$ cat config.mk
export PLATFORM = ihp-sg13g2
export DESIGN_NAME = button_event
export DESIGN_NICKNAME = d
export VERILOG_FILES = /design/src/rtl/button_event_pkg.sv /design/src/rtl/button_event.sv
export SDC_FILE = /design/constraint.sdc
export NUM_CORES = 1
export LEC_CHECK = 0
export BUFFER_PORTS_ARGS = -buffer_cell sg13g2_buf_2
export CORE_UTILIZATION = 55
export DETAILED_ROUTE_END_ITERATION = 12
export GPL_ROUTABILITY_DRIVEN = 0
export PLACE_DENSITY_LB_ADDON = 0.2
export SLEW_MARGIN = 25
export SYNTH_ARGS = -nofsm -noshare
export SYNTH_HDL_FRONTEND = slang
export SYNTH_SLANG_ARGS = --single-unit
$ cat constraint.sdc
create_clock -name clock -period 1.29 [get_ports clock]
set_input_delay 0 -clock clock [delete_from_list [all_inputs] [get_ports clock]]
set_output_delay 0 -clock clock [all_outputs]
set_load 0.02 [all_outputs]
$ cat src/rtl/button_event_pkg.sv
// Shared definitions for the button event classifier: state encodings and
// default timing constants, also used by the LED effect controller.
package button_event_pkg;

  // Encodings are fixed so other blocks can decode the state if needed.
  typedef enum logic [1:0] {
    ST_IDLE  = 2'd0,
    ST_PRESS = 2'd1,
    ST_HOLD  = 2'd2
  } state_e;

  // Defaults for a 50 MHz system clock: 1 s long-press, 200 ms auto-repeat.
  localparam int unsigned DEF_LONG_CYCLES   = 50000000;
  localparam int unsigned DEF_REPEAT_CYCLES = 10000000;
  localparam int unsigned DEF_CNT_W         = 26;

endpackage

$ cat src/rtl/button_event.sv
// Classifies a debounced button level into one-cycle press, short, long and
// auto-repeat pulses, plus a held level. All outputs are registered.
module button_event
  import button_event_pkg::*;
#(
  parameter int unsigned LONG_CYCLES   = DEF_LONG_CYCLES,
  parameter int unsigned REPEAT_CYCLES = DEF_REPEAT_CYCLES,
  parameter int unsigned CNT_W         = DEF_CNT_W
) (
  input  logic clock,
  input  logic reset_n,
  input  logic pressed,
  input  logic enable,
  output logic press_pulse,
  output logic short_pulse,
  output logic long_pulse,
  output logic repeat_pulse,
  output logic held
);

  localparam logic [CNT_W-1:0] LONG_LAST = CNT_W'(LONG_CYCLES - 1);
  // Guarded so a disabled repeat does not underflow the constant.
  localparam logic [CNT_W-1:0] REP_LAST  =
      CNT_W'((REPEAT_CYCLES == 0) ? 0 : REPEAT_CYCLES - 1);
  localparam logic [CNT_W-1:0] CNT_ONE   = CNT_W'(1);

  state_e           r_state;
  logic [CNT_W-1:0] r_cnt;
  logic             r_prev;
  logic             r_press;
  logic             r_short;
  logic             r_long;
  logic             r_repeat;
  logic             r_held;

  state_e           w_state_d;
  logic [CNT_W-1:0] w_cnt_d;
  logic             w_rise;
  logic             w_press_d;
  logic             w_short_d;
  logic             w_long_d;
  logic             w_repeat_d;

  assign w_rise = pressed & ~r_prev;

  // Next-state, counter and pulse decode; release takes priority over thresholds.
  always_comb begin
    w_state_d  = r_state;
    w_cnt_d    = r_cnt;
    w_press_d  = 1'b0;
    w_short_d  = 1'b0;
    w_long_d   = 1'b0;
    w_repeat_d = 1'b0;
    if (!enable) begin
      w_state_d = ST_IDLE;
      w_cnt_d   = '0;
    end else begin
      unique case (r_state)
        ST_IDLE: begin
          if (w_rise) begin
            w_state_d = ST_PRESS;
            w_cnt_d   = '0;
            w_press_d = 1'b1;
          end
        end
        ST_PRESS: begin
          if (!pressed) begin
            w_state_d = ST_IDLE;
            w_short_d = 1'b1;
          end else if (r_cnt == LONG_LAST) begin
            w_state_d = ST_HOLD;
            w_cnt_d   = '0;
            w_long_d  = 1'b1;
          end else begin
            w_cnt_d = r_cnt + CNT_ONE;
          end
        end
        ST_HOLD: begin
          if (!pressed) begin
            w_state_d = ST_IDLE;
          end else if ((REPEAT_CYCLES != 0) && (r_cnt == REP_LAST)) begin
            w_cnt_d    = '0;
            w_repeat_d = 1'b1;
          end else if (r_cnt != '1) begin
            // Saturating so a disabled repeat never wraps the counter.
            w_cnt_d = r_cnt + CNT_ONE;
          end
        end
        default: begin
          w_state_d = ST_IDLE;
          w_cnt_d   = '0;
        end
      endcase
    end
  end

  // State, counter, edge history and registered outputs.
  always_ff @(posedge clock or negedge reset_n) begin
    if (!reset_n) begin
      r_state  <= ST_IDLE;
      r_cnt    <= '0;
      // Preset high so a button held through reset is not seen as a new press.
      r_prev   <= 1'b1;
      r_press  <= 1'b0;
      r_short  <= 1'b0;
      r_long   <= 1'b0;
      r_repeat <= 1'b0;
      r_held   <= 1'b0;
    end else begin
      r_state  <= w_state_d;
      r_cnt    <= w_cnt_d;
      r_prev   <= pressed;
      r_press  <= w_press_d;
      r_short  <= w_short_d;
      r_long   <= w_long_d;
      r_repeat <= w_repeat_d;
      r_held   <= (w_state_d != ST_IDLE);
    end
  end

  assign press_pulse  = r_press;
  assign short_pulse  = r_short;
  assign long_pulse   = r_long;
  assign repeat_pulse = r_repeat;
  assign held         = r_held;

endmodule

; ---- Yosys cells after proc, flatten, opt, wreduce, memory -nomap -nowiden
; Cells that the tools add are included.
[totals]
out_inout_bits = 5
inputBits = 4
reg_bits = 34
elab_cells = 51
[classes]
n_reduce_logical = 3
muxes = 28
add_sub_neg = 1
eq_ne = 9
bitwise = 2
[op_table]
columns = operator, n
row1 = $mux W26, 7
row2 = $pmux W26 S3, 1
row3 = $add A26 B1 Y26 const B, 1
row4 = $eq A26 B24 Y1 const B, 1
row5 = $eq A26 B26 Y1 const B, 1
row6 = $ne A26 B26 Y1 const B, 1
row7 = $mux W1, 14
row8 = $mux W2, 5
row9 = $ne A3 B3 Y1 const B, 3
row10 = $pmux W2 S3, 1
row11 = $ne A4 B4 Y1 const B, 1
row12 = $reduce_and A4 Y1, 1
row13 = $eq A2 B1 Y1 const B, 1
row14 = $eq A2 B2 Y1 const B, 1
row15 = $logic_not A2 Y1, 1
row16 = $reduce_bool A2 Y1, 1
row17 = $and A1 B1 Y1, 1
row18 = $not A1 Y1, 1

; ---- Longest topological paths before layout
; Gate-level depths: netlist (run 1).
[logic_depth]
word_depth = 6
ltp_mapped = 9
ltp_nobuf = 6

; ---- Worst setup path before layout (run 1)
; No wires, ideal clock.
[synth_path]
path_kind = reg2reg
start = register r_cnt[0]
end = register r_cnt[19]
stages_incl_launch_ff = 8
synth_period_minus_slack_ns = 1.421
t_required_ns = 1.171
setup_slack_ns = -0.131
arrival_ns = 1.302
path_buffers = 1
setup_time_ns = 0.119
cell_sequence = dfrbpq_1 > and4_1 > nand4_1 > or2_1 > a221oi_1 > buf_2 > o21ai_1 > a21o_1
[synth_between]
elab_chain_cells = 6
word_cells_on_any_way = 13
cone_classes = 1 x add/sub / 4 x eq/ne / 7 x mux / 1 x reduce/logical
[synth_rtl]
columns = item, line
row1 = from (decl), button_event.sv:28  ; logic [CNT_W-1:0] r_cnt;
row2 = from (signal assigned), button_event.sv:111  ; r_cnt <= w_cnt_d;
row3 = $add A26 B1 Y26, "button_event.sv:75, button_event.sv:86"
row4 = $mux W26, button_event.sv:84  ; end else if (r_cnt != '1) begin
row5 = $mux W26, button_event.sv:81  ; end else if ((REPEAT_CYCLES != 0) && (r_cnt == REP_LAST)) begin
row6 = $mux W26, button_event.sv:79  ; if (!pressed) begin
row7 = $pmux W26 S3, button_event.sv:58  ; unique case (r_state)
row8 = $mux W26, button_event.sv:54  ; if (!enable) begin
; Parallel ways exist; a longest one is shown, timed or not. The select of a mux whose other input is x is not followed.
; A chain may end at the register's enable or synchronous reset.

; ---- Final worst setup path (run 1)
[layout_path]
start = register r_cnt[3]
end = register r_cnt[23]
; Same word-level chain as after synthesis.

==> results of run 1 <==
-- synthesized netlist by cell type (3+ instances only) --
| master | n | area (um^2) |
|---|---|---|
| buf_2 | 5 | 45.4 |
| a21oi_1 | 8 | 72.6 |
| buf_1 | 3 | 21.8 |
| or2_1 | 5 | 45.4 |
| and2_1 | 7 | 63.5 |
| nand3_1 | 9 | 81.6 |
| nor2_1 | 19 | 138 |
| nand4_1 | 15 | 163 |
| nand2b_1 | 8 | 72.6 |
| a22oi_1 | 5 | 54.2 |
| inv_1 | 12 | 65.3 |
| or3_1 | 4 | 50.8 |
| o21ai_1 | 20 | 181 |
| nor3_1 | 11 | 99.8 |
| a21o_1 | 10 | 127 |
| xor2_1 | 5 | 72.6 |
| nand2_1 | 10 | 72.6 |
| dfrbpq_1 | 34 | 1670 |
| nor4_1 | 12 | 131 |
| and3_1 | 3 | 38.1 |
| and4_1 | 5 | 72.6 |
-- path summary, 6_finish.rpt --
path,start,end,slack [ps],cells past startpoint
setup reg to reg,r_cnt[3]$_DFFE_PN0P_,r_cnt[23]$_DFFE_PN0P_,-240,9
max in group asynchronous,reset_n,r_cnt[5]$_DFFE_PN0P_,510,4
min in group asynchronous,reset_n,r_cnt[24]$_DFFE_PN0P_,360,2
hold / removal,enable,short_pulse$_DFF_PN0_,90,3
setup / recovery,r_cnt[3]$_DFFE_PN0P_,r_cnt[23]$_DFFE_PN0P_,-240,9
hold reg to reg,r_prev$_DFF_PN1_,press_pulse$_DFF_PN0_,330,1
-- report_power, final --
part / total, mW / switching (mW) / internal (mW)
Clock: 0.544 / 0.266 / 0.278
Sequential: 1.44 / 0.00356 / 1.43
Combinational: 0.134 / 0.0777 / 0.0566
-- cells by family (layout without fill, tap and decap cells) --
| kind of cell | count (synthesis) | count (layout) | share of synthesized area (%) |
|---|---|---|---|
| AND/OR/NAND/NOR | 115 | 115 | 31.3 |
| flip-flops | 34 | 34 | 46.7 |
| XOR/XNOR | 6 | 6 | 2.44 |
| multiplexers | 1 | 1 | 0.509 |
| buffers and inverters | 23 | 132 | 5.19 |
| AO/OA/AOI/OAI | 47 | 47 | 13.8 |
-- final cells by class --
cell class	instances	area share, %
Multi-Input combinational cell	169	38.4
Sequential cell	34	36.0
Timing Repair Buffer	104	20.5
Clock buffer	10	2.96
Inverter	12	1.40
Clock inverter	6	0.701
-- repair_timing --
item | CTS | global route
pin swaps | 37 | 16
setup buffers | 9 | 2
hold buffers | 2 | 0
setup endpoints to repair | 26 | 28
gates resized for setup | 27 | 3
hold endpoints to repair | 4 | 0
-- metrics by stage --
step           instance area [um^2]  worst slack (ps)  utilization [%]  hold slack (ps)
6_report                       4660              -243             76.9             89.4
2_1_floorplan                  3570             -78.7                -             58.4
5_1_grt                        4660              -307             76.9             77.4
3_3_place_gp                   4190              -133             69.1              147
4_1_cts                        4620              -172             76.2             85.3
3_5_place_dp                   4190              -241             69.1              172
-- tightest hold or removal path: cells and delay by family --
family                 cells  cell delay (ps)
buffers and inverters      2              180
and+or+nand+nor            1              100
-- metal layers --
metal	routed length, um	part of all wire [%]	up-vias	global-route usage (%)
Metal5	7	0.088	-	0
Metal4	883	11	4	0.315
Metal3	2990	38	180	11.0
Metal2	4040	51	967	24.3
Metal1	-	-	1064	-
-- flip-flops by register name, summed over array words and instances (netlist names) --
| signal | cells |
|---|---|
| r_cnt | 26 |
| press_pulse | 1 |
| long_pulse | 1 |
| repeat_pulse | 1 |
| short_pulse | 1 |
| r_state | 2 |
| r_prev | 1 |
| held | 1 |
==> results.toml, run 1 <==
[global_route]
grt_pass1_wl_um = 12800
grt_pass1_vias = 2083
gr-total-overflow = 0
grt_use_total_pct = 8.46
grt_antenna_before_repair = 0
grt_start_max_net_pins = 9

[yosys]
postSynthCellCount = 226
yosys_warnings = 1
synth_seq_area_share_pct = 46.7
synth_area_mm2 = 0.00357
synth_area_per_cell_um2 = 15.8
syn-num-nets = 230
synth_ff_type = "dfrbpq_1"
yosysUniqueCellTypes = 32
ys_ff_latch = 34

[floorplan]
die_h_um = 116
die_x_um = 116
initial_core_util_pct = 58.8
rows = 20
die_area_mm2 = 0.0133
tap_cells = 0
io_pins = 9
core_mm2 = 0.00606

[timing]
drv_fanout = 0
relSlewSlack_pct = 88.6
slew_violations = 0
worstMarginPinSlew_ps = 287
period_share_pct = 119
hold_viol = 0
rsz0062_at_grt = "true"
clock_skew_ps = 13.1
fin_crit_ps = 1530
max_freq_mhz = 652
setup_tns_ps = -4640
setup_viol = 28
fin_ws_ps = -243

[routing]
dr.pass1.iters = 5
postRouteAntennaNets = 0
wirelength_um = 7920
vias = 2215
wl_per_cell_um = 23.6
avgViaCountPerCell = 6.61
drc = 0
drt_iter0_drc = 206

[setup_path]
start_kind = "flip-flop"
cp_slowest_stage_delay_ps = 220
crit_path_max_fanout = 8
endpoint_kind = "flip-flop"
worstPathArrival_ps = 1650
crit_required_ps = 1400
crit_family = "simple AND/OR/NAND/NOR gates"
crit_top_cell = "buf_1"
crit_buf_inv = 3
crit_slowest_cell = "a221oi_1"
crit_chain = "buf_1 -> and4_1 -> nand4_1 -> buf_1 -> or2_1 -> a221oi_1 -> buf_2 -> o21ai_1 -> a21o_1"
critPathKind = "flip-flop to flip-flop"

[finish]
instances_no_fill = 335
num-fill-cells = 258
syn2layout_area_growth_pct = 30.6
layout_commonest_cell = "buf_1"
drive_gt1_share_pct = 19.4
antenna_cells = 0
multiInputGateArea_mm2 = 0.00179
ff_latch_area_mm2 = 0.00168
mostFrequentLayoutCells = "70 x buf_1, 27 x dfrbpq_1, 24 x buf_2"
nNetsFinal = 334

[clocking]
clkLatencyLatePin_ps = 240
clock_sinks = 34
htreeDepth = 3
clk_pin_slew_ps = 50
clockBufferDepth = 2
cts_tree = "done"
cts_buffers = 9
clockRootBuffer = "buf_4"

[power_and_ir_drop]
ir_drop_uv = 5390
p_per_area_mw_per_mm2 = 454
p_total_mw = 2.11
p_leak_nw = 117

[status]
status = "complete, but fails checks"
violations = "setup timing"

[min_path]
hold_class = "input pin to flip-flop"

[place]
port_buffers = 8
dpl.hpwl_um = 5710
place_inst = 306

[run]
max_cap_viol_count = 0
Power figures use the tool's default switching activity.
==> inputs of run 2 (changes only) <==
--- a/config.mk
+++ b/config.mk
@@ -8,3 +8,4 @@
 export BUFFER_PORTS_ARGS = -buffer_cell sg13g2_buf_2
-export CORE_UTILIZATION = 55
+export CORE_UTILIZATION = 56
+export CTS_BUF_LIST = sg13g2_buf_8
 export DETAILED_ROUTE_END_ITERATION = 12
==> constraint.sdc (replaced) <==
create_clock -name clock -period 1.29 [get_ports clock]
set_input_delay 0.258 -clock clock [delete_from_list [all_inputs] [get_ports clock]]
set_output_delay 0.258 -clock clock [all_outputs]
set_load 0.02 [all_outputs]
==> run 2 against run 1 <==
The run still ends with setup timing unresolved. Power is 14% higher. Fmax is 0.40% lower. Clock power is 54% higher. Cell count is 4.8% higher. Largest cell class unchanged. Via count is 9.5% higher. Non-clock buffer count is 16 higher. Highest routed layer unchanged.
==> results.toml, run 2 (synthesis results as in run 1) <==
[finish]
nNetsFinal = 350
drive_gt1_share_pct = 18.5
design_area_mm2 = 0.00482
layout_commonest_cell = "buf_1"
mostFrequentLayoutCells = "85 x buf_1, 28 x dfrbpq_1, 26 x buf_2"
num-fill-cells = 230
top_register = "r_cnt"
largest_register_ffs = 26
syn2layout_area_growth_pct = 35.3
antenna_cells = 0
instances_no_fill = 351
top_regs = "r_cnt x26, r_state x2"

[floorplan]
rows = 20
io_pins = 9
initial_core_util_pct = 59.5
tap_cells = 0
die_area_mm2 = 0.0132
die_x_um = 115
core_mm2 = 0.00599
die_h_um = 115

[run]
max_cap_viol_count = 0

[global_route]
grt_antenna_before_repair = 0
grt_pass1_vias = 2113
grt_use_total_pct = 9.10
grt_pass1_wl_um = 13200
grt_start_max_net_pins = 9
gr-total-overflow = 0

[clocking]
clk_pin_slew_ps = 30
cts_buffers = 9
cts_tree = "done"
htreeDepth = 3
clockBufferDepth = 2
cts_hold_buf = 0
clock_sinks = 34
clkLatencyLatePin_ps = 170
clockRootBuffer = "buf_8"

[setup_path]
start_kind = "flip-flop"
cp_slowest_stage_delay_ps = 250
crit_slowest_cell = "nand4_1"
crit_path_max_fanout = 4
r2r_start = "r_cnt[3]$_DFFE_PN0P_"
crit_buf_inv = 3
endpoint_kind = "flip-flop"
cp.depth = 9
crit_required_ps = 1340
r2r_end = "r_cnt[8]$_DFFE_PN0P_"
worstPathArrival_ps = 1590
crit_chain = "nand4_1 -> nor4_2 -> nand4_1 -> buf_2 -> buf_4 -> buf_8 -> nand4_1 -> xor2_1 -> nor2_1"
reg2regPathDepth = 9
critPathKind = "flip-flop to flip-flop"
crit_top_cell = "nand4_1"
crit_family = "simple AND/OR/NAND/NOR gates"
r2r_slack_ps = -250

[routing]
dr.pass1.iters = 4
metal3_length_um = 3370
drc = 0
avgViaCountPerCell = 6.91
wl_per_cell_um = 26.0
drt-metal2-wl_um = 4390
dr_wl_metal4_um = 1370
postRouteAntennaNets = 0
drt_iter0_drc = 238
vias = 2425
wirelength_um = 9140

[timing]
hold_viol = 0
fin_crit_ps = 1540
worstMarginPinSlew_ps = 326
setup_viol = 28
rsz0062_at_grt = "true"
max_freq_mhz = 650
hold-worst-slack_ps = 322
drv_fanout = 0
slew_violations = 0
period_share_pct = 119
clock_skew_ps = 4.59
relSlewSlack_pct = 87.0
setup_tns_ps = -5610
fin_ws_ps = -249

[power_and_ir_drop]
p_leak_nw = 109
ir_drop_uv = 7500
p_per_area_mw_per_mm2 = 499

[status]
violations = "setup timing"
status = "complete, but fails checks"

[place]
dpl_cell_area_mm2 = 0.00421
port_buffers = 8
dpl.hpwl_um = 5580
pre_cts_slack_ps = -206
place_inst = 310

[min_path]
hold_class = "input pin to asynchronous set/reset pin"
## run 2: cell count changes in the layout (fill, tap and decap cells not counted), moves of 2 or more
cell,delta
buf_4,-7
nor4_1,-2
buf_2,+2
buf_8,+7
nand2_1,+2
nand2_2,-2
nor4_2,+2
dlygate4sd3_1,-2
buf_1,+15
## run 2: layout make-up
cell class	count	area [um^2]	share of cell area (%)
timing repair buffer	120	1040	21.5
multi-input combinational	169	1790	37.2
clock inverter	7	38.1	0.790
sequential	34	1680	34.7
clock buffer	9	212	4.40
inverter	12	65.3	1.35
## run 2: how the worst max path moves through the flow
stage | start | to | slack, ps
after global routing | r_cnt[13]$_DFFE_PN0P_ | r_cnt[8]$_DFFE_PN0P_ | -320
final | r_cnt[3]$_DFFE_PN0P_ | r_cnt[8]$_DFFE_PN0P_ | -250
after detailed placement | r_cnt[3]$_DFFE_PN0P_ | r_cnt[19]$_DFFE_PN0P_ | -210
after floorplan | r_cnt[20]$_DFFE_PN0P_ | r_cnt[4]$_DFFE_PN0P_ | -80
after CTS | r_cnt[1]$_DFFE_PN0P_ | r_cnt[19]$_DFFE_PN0P_ | -120
after global placement | r_cnt[1]$_DFFE_PN0P_ | r_cnt[7]$_DFFE_PN0P_ | -170
## run 2: report_power, final
group / switching [mW] / total [mW] / internal, mW
registers: 0.00412 / 1.44 / 1.44
clock network: 0.312 / 0.840 / 0.528
logic: 0.0785 / 0.127 / 0.0486
## run 2: per-stage QoR
stage / util, % / total power [mW]
finish: 80.6 / 2.41
global route: 80.6 / 2.47
CTS: 77.2 / 2.40
detailed placement: 70.2 / 1.56
global placement: 70.2 / 1.56
floorplan: - / 1.51
## run 2: what timing repair did
| action | CTS | global route |
|---|---|---|
| endpoints found under the hold margin | 0 | 0 |
| resized for setup | 14 | 13 |
| setup buffers | 7 | 18 |
| setup endpoints to repair | 27 | 28 |
| pin swaps | 26 | 25 |
## run 2: per-layer routing
metal / GRT usage, % / share of wire, % / vias to the layer above
Metal5: 0 / 0.088 / -
Metal4: 0.368 / 15 / 4
Metal3: 12.1 / 37 / 217
Metal2: 25.7 / 48 / 1107
Metal1: - / - / 1097
==> inputs of run 3 (changes only) <==
CORE_UTILIZATION = 57   (was 56)
CTS_BUF_LIST = default   (was sg13g2_buf_8)
MAX_ROUTING_LAYER = Metal4   (was default)
clock period = 1.95 ns   (was 1.29 ns; I/O delays follow)
==> run 3 against run 2 <==
The run now ends clean. Combinational power is 49% lower. Critical path depth is 2 lower. Clock skew decreased by 1.5 ps. First-iteration DRC count down 9.2%. Sequential share of layout area grew 8.2 points. Global-route usage is 1.2 points higher. Die area is 1.2% lower. Cell count is 26% lower. Sequential cell count is the same.
==> results.toml, run 3 (synthesis results as in run 1) <==
[clocking]
clk_pin_slew_ps = 40
cts_hold_buf = 0
clockRootBuffer = "buf_4"
htreeDepth = 3
clockBufferDepth = 2
clkLatencyLatePin_ps = 220
cts_tree = "done"
clock_sinks = 34
cts_buffers = 9

[timing]
rsz0062_at_grt = "false"
clock_skew_ps = 3.08
fin_crit_ps = 1790
relSlewSlack_pct = 82.3
setup_tns_ps = 0
worstMarginPinSlew_ps = 445
hold_viol = 0
max_freq_mhz = 560
slew_violations = 0
setup_viol = 0
drv_fanout = 0
period_share_pct = 91.6

[setup_path]
cp_slowest_stage_delay_ps = 400
endpoint_kind = "flip-flop"
start_kind = "flip-flop"
crit_path_max_fanout = 8
worstPathArrival_ps = 1900
crit_required_ps = 2060
cp-startpoint = "r_cnt[0]$_DFFE_PN0P_"
crit_chain = "and4_1 -> nand4_1 -> or2_1 -> a221oi_1 -> buf_8 -> o21ai_1 -> a21o_1"
r2r_start = "r_cnt[0]$_DFFE_PN0P_"
crit_slowest_cell = "a221oi_1"
critPathKind = "flip-flop to flip-flop"

[power_and_ir_drop]
ir_drop_uv = 2860
p_total_mw = 1.36
p_per_area_mw_per_mm2 = 350
p_leak_nw = 147

[global_route]
grt_pass1_vias = 1810
gr-total-overflow = 0
grt_antenna_before_repair = 0
grt_pass1_wl_um = 10600
grt_start_max_net_pins = 9
grt_use_total_pct = 10.3

[finish]
top_register = "r_cnt"
nNetsFinal = 261
top_regs = "r_cnt x26, r_state x2"
design_area_mm2 = 0.00387
antenna_cells = 0
mostFrequentLayoutCells = "34 x dfrbpq_1, 20 x o21ai_1, 20 x buf_1"
drive_gt1_share_pct = 9.96
layout_commonest_cell = "dfrbpq_1"
largest_register_ffs = 26
fin_util_pct = 65.1
syn2layout_area_growth_pct = 8.65

[routing]
wl_per_cell_um = 24.4
dr_wl_metal4_um = 467
drt_iter0_drc = 216
vias = 1881
avgViaCountPerCell = 7.21
dr.pass1.iters = 4
wirelength_um = 6380
postRouteAntennaNets = 0
metal3_length_um = 2670
drc = 0
drt-metal2-wl_um = 3240

[floorplan]
die_x_um = 114
core_mm2 = 0.00595
io_pins = 9
die_area_mm2 = 0.0130
tap_cells = 0
rows = 20
initial_core_util_pct = 59.9
die_h_um = 114

[status]
status = "complete, no violations"

[run]
max_cap_viol_count = 0

[place]
port_buffers = 8
dpl.hpwl_um = 4760
dpl_cell_area_mm2 = 0.00369

[min_path]
min-delay-start = "pressed"
hold_class = "input pin to flip-flop"
[run 3: changes by cell type in the layout (fill, tap and decap cells not counted), sizes merged]
| cell | previous run | this run |
|---|---|---|
| buf | 129 | 40 |
| inv | 19 | 18 |
[run 3: cell type report]
cell class | instances | area [um^2]
Timing Repair Buffer | 31 | 265
Sequential cell | 34 | 1670
Clock buffer | 9 | 131
Fill cell | 306 | 2080
Clock inverter | 6 | 32.7
Inverter | 12 | 65.3
Multi-Input combinational cell | 169 | 1710
[run 3: power breakdown]
group	internal (mW)	switching, mW	total [mW]
combinational	0.0204	0.0441	0.0645
sequential	0.947	0.00283	0.950
clock	0.178	0.165	0.343
total	1.15	0.212	1.36
[run 3: path summary, 6_finish.rpt]
| path | end | slack (ps) | depth (start not counted) |
|---|---|---|---|
| max reg2reg | r_cnt[15]$_DFFE_PN0P_ | 160 | 7 |
| min | r_prev$_DFF_PN1_ | 320 | 2 |
| min reg2reg | press_pulse$_DFF_PN0_ | 320 | 1 |
| min in group asynchronous | r_cnt[16]$_DFFE_PN0P_ | 420 | 1 |
| max | r_cnt[15]$_DFFE_PN0P_ | 160 | 7 |
| max in group asynchronous | r_cnt[9]$_DFFE_PN0P_ | 1080 | 3 |
[run 3: per-layer routing]
| metal | GRT usage, % | vias up | share of wire [%] |
|---|---|---|---|
| Metal1 | - | 917 | - |
| Metal2 | 20.0 | 859 | 51 |
| Metal3 | 10.5 | 105 | 42 |
| Metal4 | 0.296 | 0 | 7.3 |
| Metal5 | - | - | 0 |
[run 3: worst max-delay path, delay by kind of cell, from the launching register on]
kind / cells / cell delay [ps]
buf+inv: 1 / 190
compound gates: 3 / 590
flops: 1 / 240
simple gates: 3 / 650
[run 3: per-stage QoR]
stage | cells | hold WS, ps | setup slack [ps]
2_1_floorplan | 226 | 292 | 529
3_3_place_gp | 244 | 310 | 237
3_5_place_dp | 244 | 313 | 182
4_1_cts | 259 | 311 | 166
5_1_grt | 261 | 298 | 34.8
6_report | 261 | 320 | 164
[run 3: repair_timing]
item / CTS / global route
resized for setup: 0 / 0
hold endpoints to repair: 0 / 0
endpoints found under the setup margin: 0 / 13
setup buffers: 0 / 2
